$ cat src/rtl/cam_ctrl.sv
// cam_ctrl: request sequencer in front of a 14-entry CAM with no valid bits
// and no memory reset. Clears the CAM after reset, keeps a per-slot valid
// bitmap, allocates free slots and masks hits on stale entries. Every output
// is a flop whose D input is decoded from the next state, so the pins follow
// the current state with no combinational path from req_* or rsp_ready.
module cam_ctrl #(
    parameter int NB_MEM    = 14,
    parameter int SIZE_ADDR = 4,
    parameter int DATA_W    = 8
) (
    input  logic                 clk,
    input  logic                 rst_n,
    input  logic                 req_valid,
    output logic                 req_ready,
    input  logic [1:0]           req_op,
    input  logic [DATA_W-1:0]    req_key,
    output logic                 rsp_valid,
    input  logic                 rsp_ready,
    output logic                 rsp_hit,
    output logic                 rsp_full,
    output logic [SIZE_ADDR:0]   rsp_idx,
    output logic [SIZE_ADDR-1:0] occupancy,
    output logic                 cam_enable,
    output logic                 cam_write,
    output logic [SIZE_ADDR:0]   cam_addr,
    output logic [DATA_W-1:0]    cam_data,
    input  logic [SIZE_ADDR:0]   cam_out,
    input  logic                 cam_found
);

    typedef enum logic [2:0] {
        S_INIT  = 3'd0,
        S_IDLE  = 3'd1,
        S_LOOK  = 3'd2,
        S_EVAL  = 3'd3,
        S_WRITE = 3'd4,
        S_FLUSH = 3'd5,
        S_RESP  = 3'd6
    } state_e;

    typedef enum logic [1:0] {
        OP_LOOKUP = 2'b00,
        OP_INSERT = 2'b01,
        OP_DELETE = 2'b10,
        OP_FLUSH  = 2'b11
    } op_e;

    localparam logic [SIZE_ADDR-1:0] LAST_SLOT = SIZE_ADDR'(NB_MEM - 1);
    localparam logic [SIZE_ADDR-1:0] FULL_CNT  = SIZE_ADDR'(NB_MEM);
    localparam logic [SIZE_ADDR:0]   NB_MEM_A  = (SIZE_ADDR + 1)'(NB_MEM);

    state_e                 state_q, state_d;
    op_e                    op_q, op_d;
    logic [SIZE_ADDR-1:0]   cnt_q, cnt_d;
    logic [DATA_W-1:0]      key_q, key_d;
    logic [NB_MEM-1:0]      valid_q, valid_d;
    logic [SIZE_ADDR-1:0]   occ_q;
    logic [SIZE_ADDR-1:0]   target_q, target_d;
    logic                   hit_q, hit_d;
    logic                   full_q, full_d;
    logic [SIZE_ADDR:0]     idx_q, idx_d;

    logic                   req_ready_q, req_ready_d;
    logic                   rsp_valid_q, rsp_valid_d;
    logic                   cam_en_q, cam_en_d;
    logic                   cam_wr_q, cam_wr_d;
    logic [SIZE_ADDR:0]     cam_addr_q, cam_addr_d;
    logic [DATA_W-1:0]      cam_data_q, cam_data_d;

    logic [SIZE_ADDR-1:0]   free_slot;
    logic                   free_ok;
    logic [SIZE_ADDR-1:0]   slot_in;
    logic                   in_range;
    logic                   hv;
    logic                   stale;

    function automatic logic [SIZE_ADDR-1:0] popcount(input logic [NB_MEM-1:0] v);
        logic [SIZE_ADDR-1:0] c;
        c = '0;
        for (int unsigned i = 0; i < NB_MEM; i++) c = c + SIZE_ADDR'(v[i]);
        return c;
    endfunction

    // Lowest slot whose valid bit is clear
    always_comb begin
        free_slot = '0;
        free_ok   = 1'b0;
        for (int unsigned i = 0; i < NB_MEM; i++) begin
            if (!valid_q[i] && !free_ok) begin
                free_slot = SIZE_ADDR'(i);
                free_ok   = 1'b1;
            end
        end
    end

    // Qualify the CAM result with the valid bitmap
    always_comb begin
        slot_in  = cam_out[SIZE_ADDR-1:0];
        in_range = cam_out < NB_MEM_A;
        hv       = cam_found && in_range && valid_q[slot_in];
        stale    = cam_found && in_range && !valid_q[slot_in];
    end

    // State, datapath and output registers
    always_ff @(posedge clk or negedge rst_n) begin
        if (!rst_n) begin
            state_q     <= S_INIT;
            op_q        <= OP_LOOKUP;
            cnt_q       <= '0;
            key_q       <= '0;
            valid_q     <= '0;
            occ_q       <= '0;
            target_q    <= '0;
            hit_q       <= 1'b0;
            full_q      <= 1'b0;
            idx_q       <= '0;
            req_ready_q <= 1'b0;
            rsp_valid_q <= 1'b0;
            cam_en_q    <= 1'b0;
            cam_wr_q    <= 1'b0;
            cam_addr_q  <= '0;
            cam_data_q  <= '0;
        end else begin
            state_q     <= state_d;
            op_q        <= op_d;
            cnt_q       <= cnt_d;
            key_q       <= key_d;
            valid_q     <= valid_d;
            occ_q       <= popcount(valid_d);
            target_q    <= target_d;
            hit_q       <= hit_d;
            full_q      <= full_d;
            idx_q       <= idx_d;
            req_ready_q <= req_ready_d;
            rsp_valid_q <= rsp_valid_d;
            cam_en_q    <= cam_en_d;
            cam_wr_q    <= cam_wr_d;
            cam_addr_q  <= cam_addr_d;
            cam_data_q  <= cam_data_d;
        end
    end

    // Next-state and datapath update
    always_comb begin
        state_d  = state_q;
        op_d     = op_q;
        cnt_d    = cnt_q;
        key_d    = key_q;
        valid_d  = valid_q;
        target_d = target_q;
        hit_d    = hit_q;
        full_d   = full_q;
        idx_d    = idx_q;
        unique case (state_q)
            S_INIT: begin
                cnt_d = cnt_q + 1'b1;
                if (cnt_q == LAST_SLOT) state_d = S_IDLE;
            end
            S_IDLE: begin
                if (req_valid && req_ready_q) begin
                    op_d    = op_e'(req_op);
                    key_d   = req_key;
                    state_d = (op_e'(req_op) == OP_FLUSH) ? S_FLUSH : S_LOOK;
                end
            end
            S_LOOK: state_d = S_EVAL;
            S_EVAL: begin
                hit_d   = hv;
                full_d  = 1'b0;
                idx_d   = hv ? {1'b0, slot_in} : '0;
                state_d = S_RESP;
                if (op_q == OP_DELETE && hv) valid_d[slot_in] = 1'b0;
                if (op_q == OP_INSERT && !hv) begin
                    if (stale) begin
                        target_d = slot_in;
                        state_d  = S_WRITE;
                    end else if (occ_q != FULL_CNT && free_ok) begin
                        target_d = free_slot;
                        state_d  = S_WRITE;
                    end else begin
                        full_d = 1'b1;
                    end
                end
            end
            S_WRITE: begin
                valid_d[target_q] = 1'b1;
                hit_d   = 1'b0;
                full_d  = 1'b0;
                idx_d   = {1'b0, target_q};
                state_d = S_RESP;
            end
            S_FLUSH: begin
                valid_d = '0;
                hit_d   = 1'b0;
                full_d  = 1'b0;
                idx_d   = '0;
                state_d = S_RESP;
            end
            S_RESP: begin
                if (rsp_ready && rsp_valid_q) state_d = S_IDLE;
            end
            default: state_d = S_INIT;
        endcase
    end

    // Output decode of the next state; the init write tracks the current count
    always_comb begin
        req_ready_d = (state_d == S_IDLE);
        rsp_valid_d = (state_d == S_RESP);
        cam_en_d    = (state_d == S_LOOK);
        cam_wr_d    = (state_q == S_INIT) || (state_d == S_WRITE);
        cam_addr_d  = '0;
        cam_data_d  = '0;
        if (state_q == S_INIT) begin
            cam_addr_d = {1'b0, cnt_q};
        end else if (state_d == S_WRITE) begin
            cam_addr_d = {1'b0, target_d};
            cam_data_d = key_d;
        end else if (state_d == S_LOOK) begin
            cam_data_d = key_d;
        end
    end

    assign req_ready  = req_ready_q;
    assign rsp_valid  = rsp_valid_q;
    assign rsp_hit    = hit_q;
    assign rsp_full   = full_q;
    assign rsp_idx    = idx_q;
    assign occupancy  = occ_q;
    assign cam_enable = cam_en_q;
    assign cam_write  = cam_wr_q;
    assign cam_addr   = cam_addr_q;
    assign cam_data   = cam_data_q;

endmodule

$ cat config.mk
export PLATFORM = ihp-sg13g2
export DESIGN_NAME = cam_ctrl
export DESIGN_NICKNAME = d
export VERILOG_FILES = /design/src/rtl/cam_ctrl.sv
export SDC_FILE = /design/constraint.sdc
export NUM_CORES = 1
export LEC_CHECK = 0
export BUFFER_PORTS_ARGS = -buffer_cell sg13g2_buf_2
export CAP_MARGIN = 20
export CELL_PAD_IN_SITES_DETAIL_PLACEMENT = 1
export CELL_PAD_IN_SITES_GLOBAL_PLACEMENT = 1
export CORE_AREA = 25 25 171 174
export DETAILED_ROUTE_END_ITERATION = 12
export DIE_AREA = 0 0 196 199
export GPL_ROUTABILITY_DRIVEN = 0
export PLACE_DENSITY_LB_ADDON = 0.1
export RECOVER_POWER = 25
export SKIP_CTS_REPAIR_TIMING = 1
export SLEW_MARGIN = 20
export SYNTH_ARGS = -nofsm -noshare
export SYNTH_HDL_FRONTEND = slang
export SYNTH_SLANG_ARGS = --single-unit
$ cat constraint.sdc
create_clock -name clk -period 3.91 [get_ports clk]
set_input_delay 0.9775 -clock clk [delete_from_list [all_inputs] [get_ports clk]]
set_output_delay 0.9775 -clock clk [all_outputs]
set_load 0.1 [all_outputs]
==> results.cfg, run 1 <==
[place]
detailedPlacementHpwl_mm = 14.5
buffer_ports.inserted = 45
place_area_sq_um = 7580
numPlacedInstances = 533

[synthesis]
post_synthesis_instance_total = 495
sequential_fraction_of_the_synthesis_area = 0.408
synth_most_common_cell = sg13g2_dfrbpq_1
yosysTopAreaCell = sg13g2_dfrbpq_1
post_synth_most_frequent_cells = 61 x sg13g2_dfrbpq_1, 46 x sg13g2_nor2_1, 36 x sg13g2_o21ai_1
ys_dominant_reg_cell = sg13g2_dfrbpq_1
post_synth_main_area_contributors = sg13g2_dfrbpq_1 41%, sg13g2_mux2_1 5.0%, sg13g2_nor2_1 4.6%
synth_warnings = 1
share_of_yosys_cell_area_claimed_by_the_top_area_cell_type = 0.408
mappedNetlistArea_sq_um = 7320
synthesis.area_per_instance_sq_um = 14.8
synth_seq_cells = 61
netlist-cell-type-count = 38

[power_and_ir_drop]
worst_ir_drop_vdd_mv = 3.67
power.static_leakage_uw = 0.812
power_density_nw_per_um2 = 437

[route]
detailroute.wirelength.metal4_um = 551
route.detailed.wl_per_inst_um = 32.4
detailedRoute.firstPassIterationCount = 4
detailroute.via_count = 3714
drt-total-wl_mm = 17.9
detail_route.wirelength.metal2_mm = 9.22
drc_errors = 0
ant_nets = 0
dr_wl_metal3_mm = 8.12
detail_route.iter0.violations = 295
drt_via_density = 6.72

[clock_network]
clock_tree_from_tritoncts = built
insertion_delay_ns = 0.30
clock_tree.buffer_depth = 2
cts_inserted_buffers = 17
cts.clk_slew.worst_paths_ns = 0.03
h-tree-depth = 4
cts.sink_count = 61
clock_tree.root_cell = sg13g2_buf_8

[cells_and_area]
final_net_count = 572
area_growth_pct = 13.9
n_fill_cell = 1539
final_layout_size_suffix_gt1_frac = 0.130
post_layout_cell_count = 553
insertedDiodeCount = 0
design_area_sq_um = 8340

[sta]
final-setup-viol-count = 0
rsz_0062_raised_after_global_routing = false
pins_over_their_fanout_limit = 1
final-hold-violation-count = 0
report.final.slew_viol_count = 0
fmaxAchievable_ghz = 0.281
fin_tns_setup_ns = 0
timing.slew.headroom = 0.786
clock-skew-final_ns = 0.0192
final.hold.worst_slack_ns = 0.273
finalCritPeriodShare = 0.909
final.min_clock_period_ns = 3.55
max_slew.worst_pin.slew_ns = 0.536

[floorplanning]
initial_utilization = 0.342
io_pins = 48
die_h_um = 199
core_region_area_sq_um = 21400
floorplan.die_area_sq_um = 39000
well_tap_count = 0
fp-row-count = 39
die_width_um = 196

[setup_path]
critical_path_class = in2reg
cp_max_fo = 8
critical_path_required_ns = 4.07
critPathLaunchType = input pin
reg_to_reg_setup_timing_slack_ns = 0.78
reg2reg_from = state_q[2]$_DFF_PN0_
crit_arrival_ns = 3.72
cp-startpoint = cam_out[3]
worstSetupEndpointType = flop

[min_path]
timing.hold.worst.class = reg2reg
hold_path_startpoint = cnt_q[0]$_DFFE_PN0P_

[global_route]
grt_util_metal4 = 0.00229
grt-busiest-layer = Metal2
grt_max_degree = 17
number_of_global_route_vias_before_repair = 3972
grt_use_metal3 = 0.103
globalRoute.totalOverflow = 0
metal2_usage = 0.156
grt_antenna_before_repair = 0
grt_first_pass_wirelength_mm = 27.8
grt_overall_usage = 0.0635

[run_status]
failing_checks = fanout limit
run_status = complete, but fails checks

[flow_run]
maxCapViolCount = 0
power breakdown:
group | internal, uW | switching (uW)
clock network | 613 | 233
logic | 545 | 953
registers | 1180 | 123
total | 2340 | 1310
per-layer routing:
metal   up-vias  part of all wire
Metal1     1873                 -
Metal2     1763              0.52
Metal3       78              0.45
Metal4        0             0.031
Metal5        -                 0
worst paths after layout:
path	end	cells past startpoint
worst max-delay path	occupancy[2]$_DFF_PN0_	14
worst min-delay path	cnt_q[0]$_DFFE_PN0P_	1
worst max register to register	occupancy[2]$_DFF_PN0_	16
worst min register to register	cnt_q[0]$_DFFE_PN0P_	1
max in group asynchronous	valid_q[7]$_DFF_PN0_	3
min in group asynchronous	key_q[1]$_DFF_PN0_	1
registers in the layout (all words and copies together), names as in the netlist:
| signal | cells |
|---|---|
| cam_addr | 4 |
| cam_data | 8 |
| cam_enable | 1 |
| cam_write | 1 |
| cnt_q | 4 |
| key_q | 8 |
| occupancy | 4 |
| op_q | 2 |
| req_ready | 1 |
| rsp_full | 1 |
| rsp_hit | 1 |
| rsp_idx | 4 |
| rsp_valid | 1 |
| state_q | 3 |
| target_q | 4 |
| valid_q | 14 |
final cells by class:
| type | count | area [sq um] | share of cell area |
|---|---|---|---|
| timing repair buffer | 76 | 631 | 0.0757 |
| sequential | 61 | 2990 | 0.358 |
| inverter | 36 | 201 | 0.0241 |
| tie | 2 | 14.5 | 0.00174 |
| clock inverter | 3 | 16.3 | 0.00196 |
| clock buffer | 17 | 749 | 0.0898 |
| multi-input combinational | 358 | 3740 | 0.448 |
critical path, stage by stage:
cell	delay (ns)
sg13g2_buf_2	0.11
sg13g2_nor2b_1	0.24
sg13g2_and3_1	0.23
sg13g2_o21ai_1	0.15
sg13g2_o21ai_1	0.40
sg13g2_a221oi_1	0.18
sg13g2_nor4_2	0.24
sg13g2_xnor2_1	0.35
sg13g2_a221oi_1	0.16
sg13g2_o21ai_1	0.20
sg13g2_xnor2_1	0.14
sg13g2_a21oi_1	0.09
sg13g2_a22oi_1	0.14
sg13g2_xnor2_1	0.12
layout by cell type, fill, tap and decap left out, types with 5 or more instances in the layout:
cell,netlist,final
sg13g2_nor2_1,46,46
sg13g2_buf_1,23,32
sg13g2_dfrbpq_1,61,61
sg13g2_a22oi_1,12,12
sg13g2_a21o_1,12,12
sg13g2_buf_2,8,44
sg13g2_mux2_1,20,20
sg13g2_nand2b_1,13,13
sg13g2_nand4_1,13,13
sg13g2_buf_16,1,16
sg13g2_and3_1,6,6
sg13g2_nand2_1,33,33
sg13g2_and4_1,5,5
sg13g2_nor3_1,11,11
sg13g2_nor4_1,7,7
sg13g2_a221oi_1,12,12
sg13g2_nand3_1,20,20
sg13g2_and2_1,16,16
sg13g2_or4_1,5,5
sg13g2_xnor2_1,13,13
sg13g2_a21oi_1,32,32
sg13g2_nor2b_1,16,16
sg13g2_inv_1,33,36
sg13g2_o21ai_1,36,36
sg13g2_or2_1,7,7
sg13g2_xor2_1,7,7
stage by stage:
step / utilization / power (uW) / setup slack (ns)
after floorplan: - / 2480 / 0.628
final: 0.389 / 3650 / 0.358
after CTS: 0.389 / 3680 / 0.402
after global routing: 0.389 / 3870 / 0.164
after global placement: 0.354 / 2800 / 0.143
after detailed placement: 0.354 / 2820 / 0.111
cells by family after synthesis:
logic type | synth area share
other cells | 0.000991
compound gates | 0.149
simple gates | 0.268
mux | 0.0547
flops | 0.408
xor+xnor | 0.0396
buf+inv | 0.0803
Power figures use the tool's default switching activity.
==> run 2, diff against run 1 <==
--- a/config.mk
+++ b/config.mk
@@ -5,13 +5,14 @@
 export SDC_FILE = /design/constraint.sdc
 export NUM_CORES = 1
 export LEC_CHECK = 0
+export ABC_AREA = 1
 export BUFFER_PORTS_ARGS = -buffer_cell sg13g2_buf_2
 export CAP_MARGIN = 20
 export CELL_PAD_IN_SITES_DETAIL_PLACEMENT = 1
 export CELL_PAD_IN_SITES_GLOBAL_PLACEMENT = 1
-export CORE_AREA = 25 25 171 174
+export CORE_AREA = 25 25 164 167
 export DETAILED_ROUTE_END_ITERATION = 12
-export DIE_AREA = 0 0 196 199
+export DIE_AREA = 0 0 189 192
 export GPL_ROUTABILITY_DRIVEN = 0
 export PLACE_DENSITY_LB_ADDON = 0.1
 export RECOVER_POWER = 25
==> results.cfg, run 2 <==
[floorplanning]
core_region_area_sq_um = 19300
well_tap_count = 0
fp-row-count = 37
io_pins = 48
die_width_um = 189
initial_utilization = 0.341
die_h_um = 192
floorplan.die_area_sq_um = 36300

[flow_run]
maxCapViolCount = 0

[clock_network]
cts.sink_count = 61
clock_tree_from_tritoncts = built
clock_tree.root_cell = sg13g2_buf_8
cts_inserted_buffers = 17
clock_tree.buffer_depth = 2
h-tree-depth = 4
cts.clk_slew.worst_paths_ns = 0.03
insertion_delay_ns = 0.30

[setup_path]
worstPathBufferInverterCount = 5
worstSetupEndpointType = flop
cp_slowest_stage_delay_ns = 0.18
critical_path.reg2reg.endpoint = occupancy[2]$_DFF_PN0_
critical_path_class = in2reg
critPathTopFamily = simple AND/OR/NAND/NOR gates
reg2reg_from = state_q[0]$_DFF_PN0_
crit_arrival_ns = 3.53
critical_path.most_common_cell = sg13g2_nand2_1
worstSetupPathDepth = 27
critPathLaunchType = input pin
reg_to_reg_setup_timing_slack_ns = 1.16
cp_max_fo = 8
timing.critical_path.slowest_stage_cell = sg13g2_buf_1
critical_path_required_ns = 4.09
worst_r2r_path_depth = 22

[route]
detailroute.wirelength.metal4_um = 222
drt-total-wl_mm = 15.1
detail_route.wirelength.metal2_mm = 8.36
dr_wl_metal3_mm = 6.50
drc_errors = 0
ant_nets = 0
detailroute.via_count = 3346
route.detailed.wl_per_inst_um = 26.8
detailedRoute.firstPassIterationCount = 4
detail_route.iter0.violations = 138
drt_via_density = 5.94

[sta]
report.final.slew_viol_count = 0
finalCritPeriodShare = 0.858
fmaxAchievable_ghz = 0.298
final.min_clock_period_ns = 3.35
clock-skew-final_ns = 0.00416
pins_over_their_fanout_limit = 1
rsz_0062_raised_after_global_routing = false
final-setup-viol-count = 0
final-hold-violation-count = 0
timing.slew.headroom = 0.835
max_slew.worst_pin.slew_ns = 0.414
fin_tns_setup_ns = 0

[synthesis]
netlist-cell-type-count = 30
synth_most_common_cell = sg13g2_nand2_1
share_of_yosys_cell_area_claimed_by_the_top_area_cell_type = 0.454
synth_seq_cells = 61
mappedNetlistArea_sq_um = 6580
post_synth_main_area_contributors = sg13g2_dfrbpq_1 45%, sg13g2_nand2_1 8.9%, sg13g2_nand3_1 6.6%
post_synthesis_instance_total = 486
ys_dominant_reg_cell = sg13g2_dfrbpq_1
sequential_fraction_of_the_synthesis_area = 0.454
synthesis.area_per_instance_sq_um = 13.5
post_synth_most_frequent_cells = 81 x sg13g2_nand2_1, 68 x sg13g2_inv_1, 61 x sg13g2_dfrbpq_1
synth_warnings = 1
yosysTopAreaCell = sg13g2_dfrbpq_1

[cells_and_area]
final_layout_size_suffix_gt1_frac = 0.151
layout.cells.most_common_list = 81 x sg13g2_nand2_1, 71 x sg13g2_inv_1, 61 x sg13g2_dfrbpq_1
largest-register = valid_q
layout_commonest_cell = sg13g2_nand2_1
largest_register_ffs = 14
area_growth_pct = 18.0
final_net_count = 582
insertedDiodeCount = 0
post-route-util = 0.402
n_fill_cell = 1413

[min_path]
hold-path-endpoint = cnt_q[3]$_DFFE_PN0P_
holdPathStages = 1
hold_path_startpoint = cnt_q[3]$_DFFE_PN0P_
timing.hold.worst.class = reg2reg

[run_status]
run_status = complete, but fails checks
failing_checks = fanout limit

[power_and_ir_drop]
power_density_nw_per_um2 = 363
power.static_leakage_uw = 0.713
worst_ir_drop_vdd_mv = 2.52

[global_route]
grt_first_pass_wirelength_mm = 24.1
grt_antenna_before_repair = 0
number_of_global_route_vias_before_repair = 3639
grt_overall_usage = 0.0589
globalRoute.totalOverflow = 0
grt_max_degree = 17

[place]
detailedPlacementHpwl_mm = 12.4
buffer_ports.inserted = 45
-- run 2: how the worst max path moves through the flow --
| stage | from | to | slack [ns] |
|---|---|---|---|
| floorplan | cam_out[1] | occupancy[2]$_DFF_PN0_ | 0.86 |
| global placement | cam_out[0] | occupancy[2]$_DFF_PN0_ | 0.40 |
| detailed placement | cam_out[0] | occupancy[2]$_DFF_PN0_ | 0.26 |
| CTS | cam_out[0] | occupancy[2]$_DFF_PN0_ | 0.58 |
| global route | cam_out[0] | occupancy[2]$_DFF_PN0_ | 0.28 |
| finish | cam_out[0] | occupancy[2]$_DFF_PN0_ | 0.56 |
-- run 2: cells by family after synthesis --
| kind of cell | after synthesis | synth area share |
|---|---|---|
| AND/OR/NAND/NOR | 244 | 0.311 |
| AO/OA/AOI/OAI | 85 | 0.125 |
| buffers and inverters | 84 | 0.0857 |
| flip-flops | 61 | 0.454 |
| XOR/XNOR | 11 | 0.0242 |
| other | 1 | 0.00110 |
-- run 2: routing by layer --
metal   part of all wire  GRT usage
Metal5                 0          0
Metal4             0.015    0.00124
Metal3              0.43     0.0892
Metal2              0.55      0.153
-- run 2: power by group --
group          internal, uW  switching, uW
Clock                   613            229
Combinational           228            572
Sequential             1100           75.6
-- run 2: worst register-to-register path: stages (launching register included) --
cell             delay [ns]
sg13g2_dfrbpq_1        0.22
sg13g2_inv_1           0.06
sg13g2_nor3_1          0.09
sg13g2_buf_1           0.19
sg13g2_nor2_2          0.12
sg13g2_nor2_1          0.22
sg13g2_buf_1           0.19
sg13g2_a21oi_1         0.11
sg13g2_nand2_1         0.09
sg13g2_nand3_1         0.17
sg13g2_nand2_1         0.10
sg13g2_nand2_1         0.10
sg13g2_inv_1           0.06
sg13g2_a21oi_2         0.04
sg13g2_xnor2_1         0.16
sg13g2_xnor2_1         0.16
sg13g2_nand2_2         0.09
sg13g2_nand3_1         0.07
sg13g2_and2_1          0.11
sg13g2_xnor2_1         0.13
sg13g2_inv_1           0.06
sg13g2_nand2_1         0.05
sg13g2_nand2_1         0.04
-- run 2: stage by stage --
stage / hold slack [ns] / cells / setup slack (ns) / power (uW) / instance area, sq um
finish: 0.278 / 563 / 0.555 / 2820 / 7770
floorplan: 0.260 / 487 / 0.857 / 1770 / 6590
detailed placement: 0.277 / 543 / 0.265 / 1990 / 7010
global route: 0.299 / 563 / 0.278 / 2970 / 7770
CTS: 0.286 / 563 / 0.580 / 2840 / 7770
global placement: 0.275 / 543 / 0.404 / 1970 / 7010
-- run 2: final cells by class --
| cell class | instances | area (sq um) | area share |
|---|---|---|---|
| multi-input cells | 340 | 3020 | 0.389 |
| flip-flops and latches | 61 | 2990 | 0.385 |
| repair buffers | 66 | 559 | 0.0719 |
| tie cells | 2 | 14.5 | 0.00187 |
| inverters | 74 | 417 | 0.0537 |
| clock buffers | 17 | 749 | 0.0965 |
| clock inverters | 3 | 16.3 | 0.00210 |
==> run 3, diff against run 2 <==
--- a/config.mk
+++ b/config.mk
@@ -21,3 +21,4 @@
 export SYNTH_ARGS = -nofsm -noshare
 export SYNTH_HDL_FRONTEND = slang
 export SYNTH_SLANG_ARGS = --single-unit
+export TNS_END_PERCENT = 1
==> constraint.sdc (replaced) <==
create_clock -name clk -period 3.3 [get_ports clk]
set_input_delay 0.825 -clock clk [delete_from_list [all_inputs] [get_ports clk]]
set_output_delay 0.825 -clock clk [all_outputs]
set_load 0.1 [all_outputs]
==> results.cfg, run 3 (synthesis results as in run 2) <==
[run_status]
run_status = complete, but fails checks
failing_checks = fanout limit

[clock_network]
clock_tree_from_tritoncts = built
cts_inserted_buffers = 17
cts.clk_slew.worst_paths_ns = 0.03
h-tree-depth = 4
clock_tree.buffer_depth = 2
cts.sink_count = 61
clock_tree.root_cell = sg13g2_buf_8
insertion_delay_ns = 0.29

[global_route]
grt_max_degree = 17
grt_first_pass_wirelength_mm = 24.7
globalRoute.totalOverflow = 0
grt_antenna_before_repair = 0
number_of_global_route_vias_before_repair = 3624
grt_overall_usage = 0.0603

[floorplanning]
floorplan.die_area_sq_um = 36300
die_width_um = 189
fp-row-count = 37
core_region_area_sq_um = 19300
initial_utilization = 0.341
io_pins = 48
die_h_um = 192
well_tap_count = 0

[route]
detailedRoute.firstPassIterationCount = 4
ant_nets = 0
drt-total-wl_mm = 15.6
detailroute.via_count = 3409
detailroute.wirelength.metal4_um = 346
dr_wl_metal3_mm = 6.58
drt_via_density = 5.97
drc_errors = 0
detail_route.wirelength.metal2_mm = 8.68
route.detailed.wl_per_inst_um = 27.3
detail_route.iter0.violations = 165

[sta]
final.hold.worst_slack_ns = 0.283
final.min_clock_period_ns = 2.96
timing.slew.headroom = 0.842
max_slew.worst_pin.slew_ns = 0.397
report.final.slew_viol_count = 0
fmaxAchievable_ghz = 0.338
rsz_0062_raised_after_global_routing = false
final-setup-viol-count = 0
clock-skew-final_ns = 0.00965
final.setup.worst_slack_ns = 0.340
pins_over_their_fanout_limit = 1
fin_tns_setup_ns = 0
finalCritPeriodShare = 0.897
final-hold-violation-count = 0

[min_path]
timing.hold.worst.class = reg2reg

[cells_and_area]
insertedDiodeCount = 0
multi_input_area_sq_um = 3030
area_growth_pct = 19.0
largest-register = valid_q
final_net_count = 590
largest_register_ffs = 14
final_layout_size_suffix_gt1_frac = 0.154
layout.cells.most_common_list = 80 x sg13g2_nand2_1, 71 x sg13g2_inv_1, 61 x sg13g2_dfrbpq_1
layout_commonest_cell = sg13g2_nand2_1
seqCellArea_sq_um = 2990
n_fill_cell = 1426

[setup_path]
cp_slowest_stage_delay_ns = 0.16
critical_path.most_common_cell = sg13g2_nand2_1
critical_path_required_ns = 3.48
critical_path_class = in2reg
timing.critical_path.slowest_stage_cell = sg13g2_xnor2_1
critPathLaunchType = input pin
worstSetupEndpointType = flop
crit_arrival_ns = 3.14
cp_max_fo = 8

[power_and_ir_drop]
totalPowerFinal_uw = 3370
power_density_nw_per_um2 = 430
power.static_leakage_uw = 0.705
worst_ir_drop_vdd_mv = 2.85

[flow_run]
maxCapViolCount = 0

[place]
place_worst_setup_slack_ns = 0.0232
detailedPlacementHpwl_mm = 12.8
buffer_ports.inserted = 45
run 3: changes by cell type in the layout (fill, tap and decap cells not counted):
cell,previous run,this run
sg13g2_buf_2,44,46
sg13g2_nand2_1,81,80
sg13g2_buf_1,22,28
sg13g2_nand2_2,5,6
run 3: worst max-delay path: cells and delay by family:
kind	cells	cell delay (ns)
compound gates	2	0.09
simple gates	21	1.51
xor+xnor	2	0.32
buf+inv	5	0.39
run 3: metrics by stage:
stage          area [sq um]  utilization  instances
2_1_floorplan          6590            -        487
3_3_place_gp           7070        0.366        551
3_5_place_dp           7070        0.366        551
4_1_cts                7830        0.405        571
5_1_grt                7830        0.405        571
6_report               7830        0.405        571
run 3: final cells by class:
class | count | share of cell area
Clock buffer | 17 | 0.0956
Tie cell | 2 | 0.00185
Timing Repair Buffer | 74 | 0.0792
Clock inverter | 3 | 0.00208
Multi-Input combinational cell | 340 | 0.387
Sequential cell | 61 | 0.381
Inverter | 74 | 0.0533
run 3: worst paths after layout:
path | from | to | slack (ns) | cells past startpoint
setup / recovery | cam_out[1] | occupancy[2]$_DFF_PN0_ | 0.34 | 30
hold / removal | cnt_q[3]$_DFFE_PN0P_ | cnt_q[3]$_DFFE_PN0P_ | 0.28 | 1
setup reg to reg | state_q[2]$_DFF_PN0_ | occupancy[2]$_DFF_PN0_ | 0.64 | 25
hold reg to reg | cnt_q[3]$_DFFE_PN0P_ | cnt_q[3]$_DFFE_PN0P_ | 0.28 | 1
max in group asynchronous | rst_n | key_q[1]$_DFF_PN0_ | 1.77 | 4
min in group asynchronous | rst_n | rsp_valid$_DFF_PN0_ | 0.80 | 1
run 3: report_power, final:
group          switching, uW  internal (uW)
Clock                    285            727
Combinational            679            275
Sequential              97.6           1300
run 3: metal layers:
layer,GRT usage,vias up,share of wire
Metal5,0,-,0
Metal3,0.0900,60,0.42
Metal4,0.000124,0,0.022
Metal1,-,1779,-
Metal2,0.160,1570,0.56
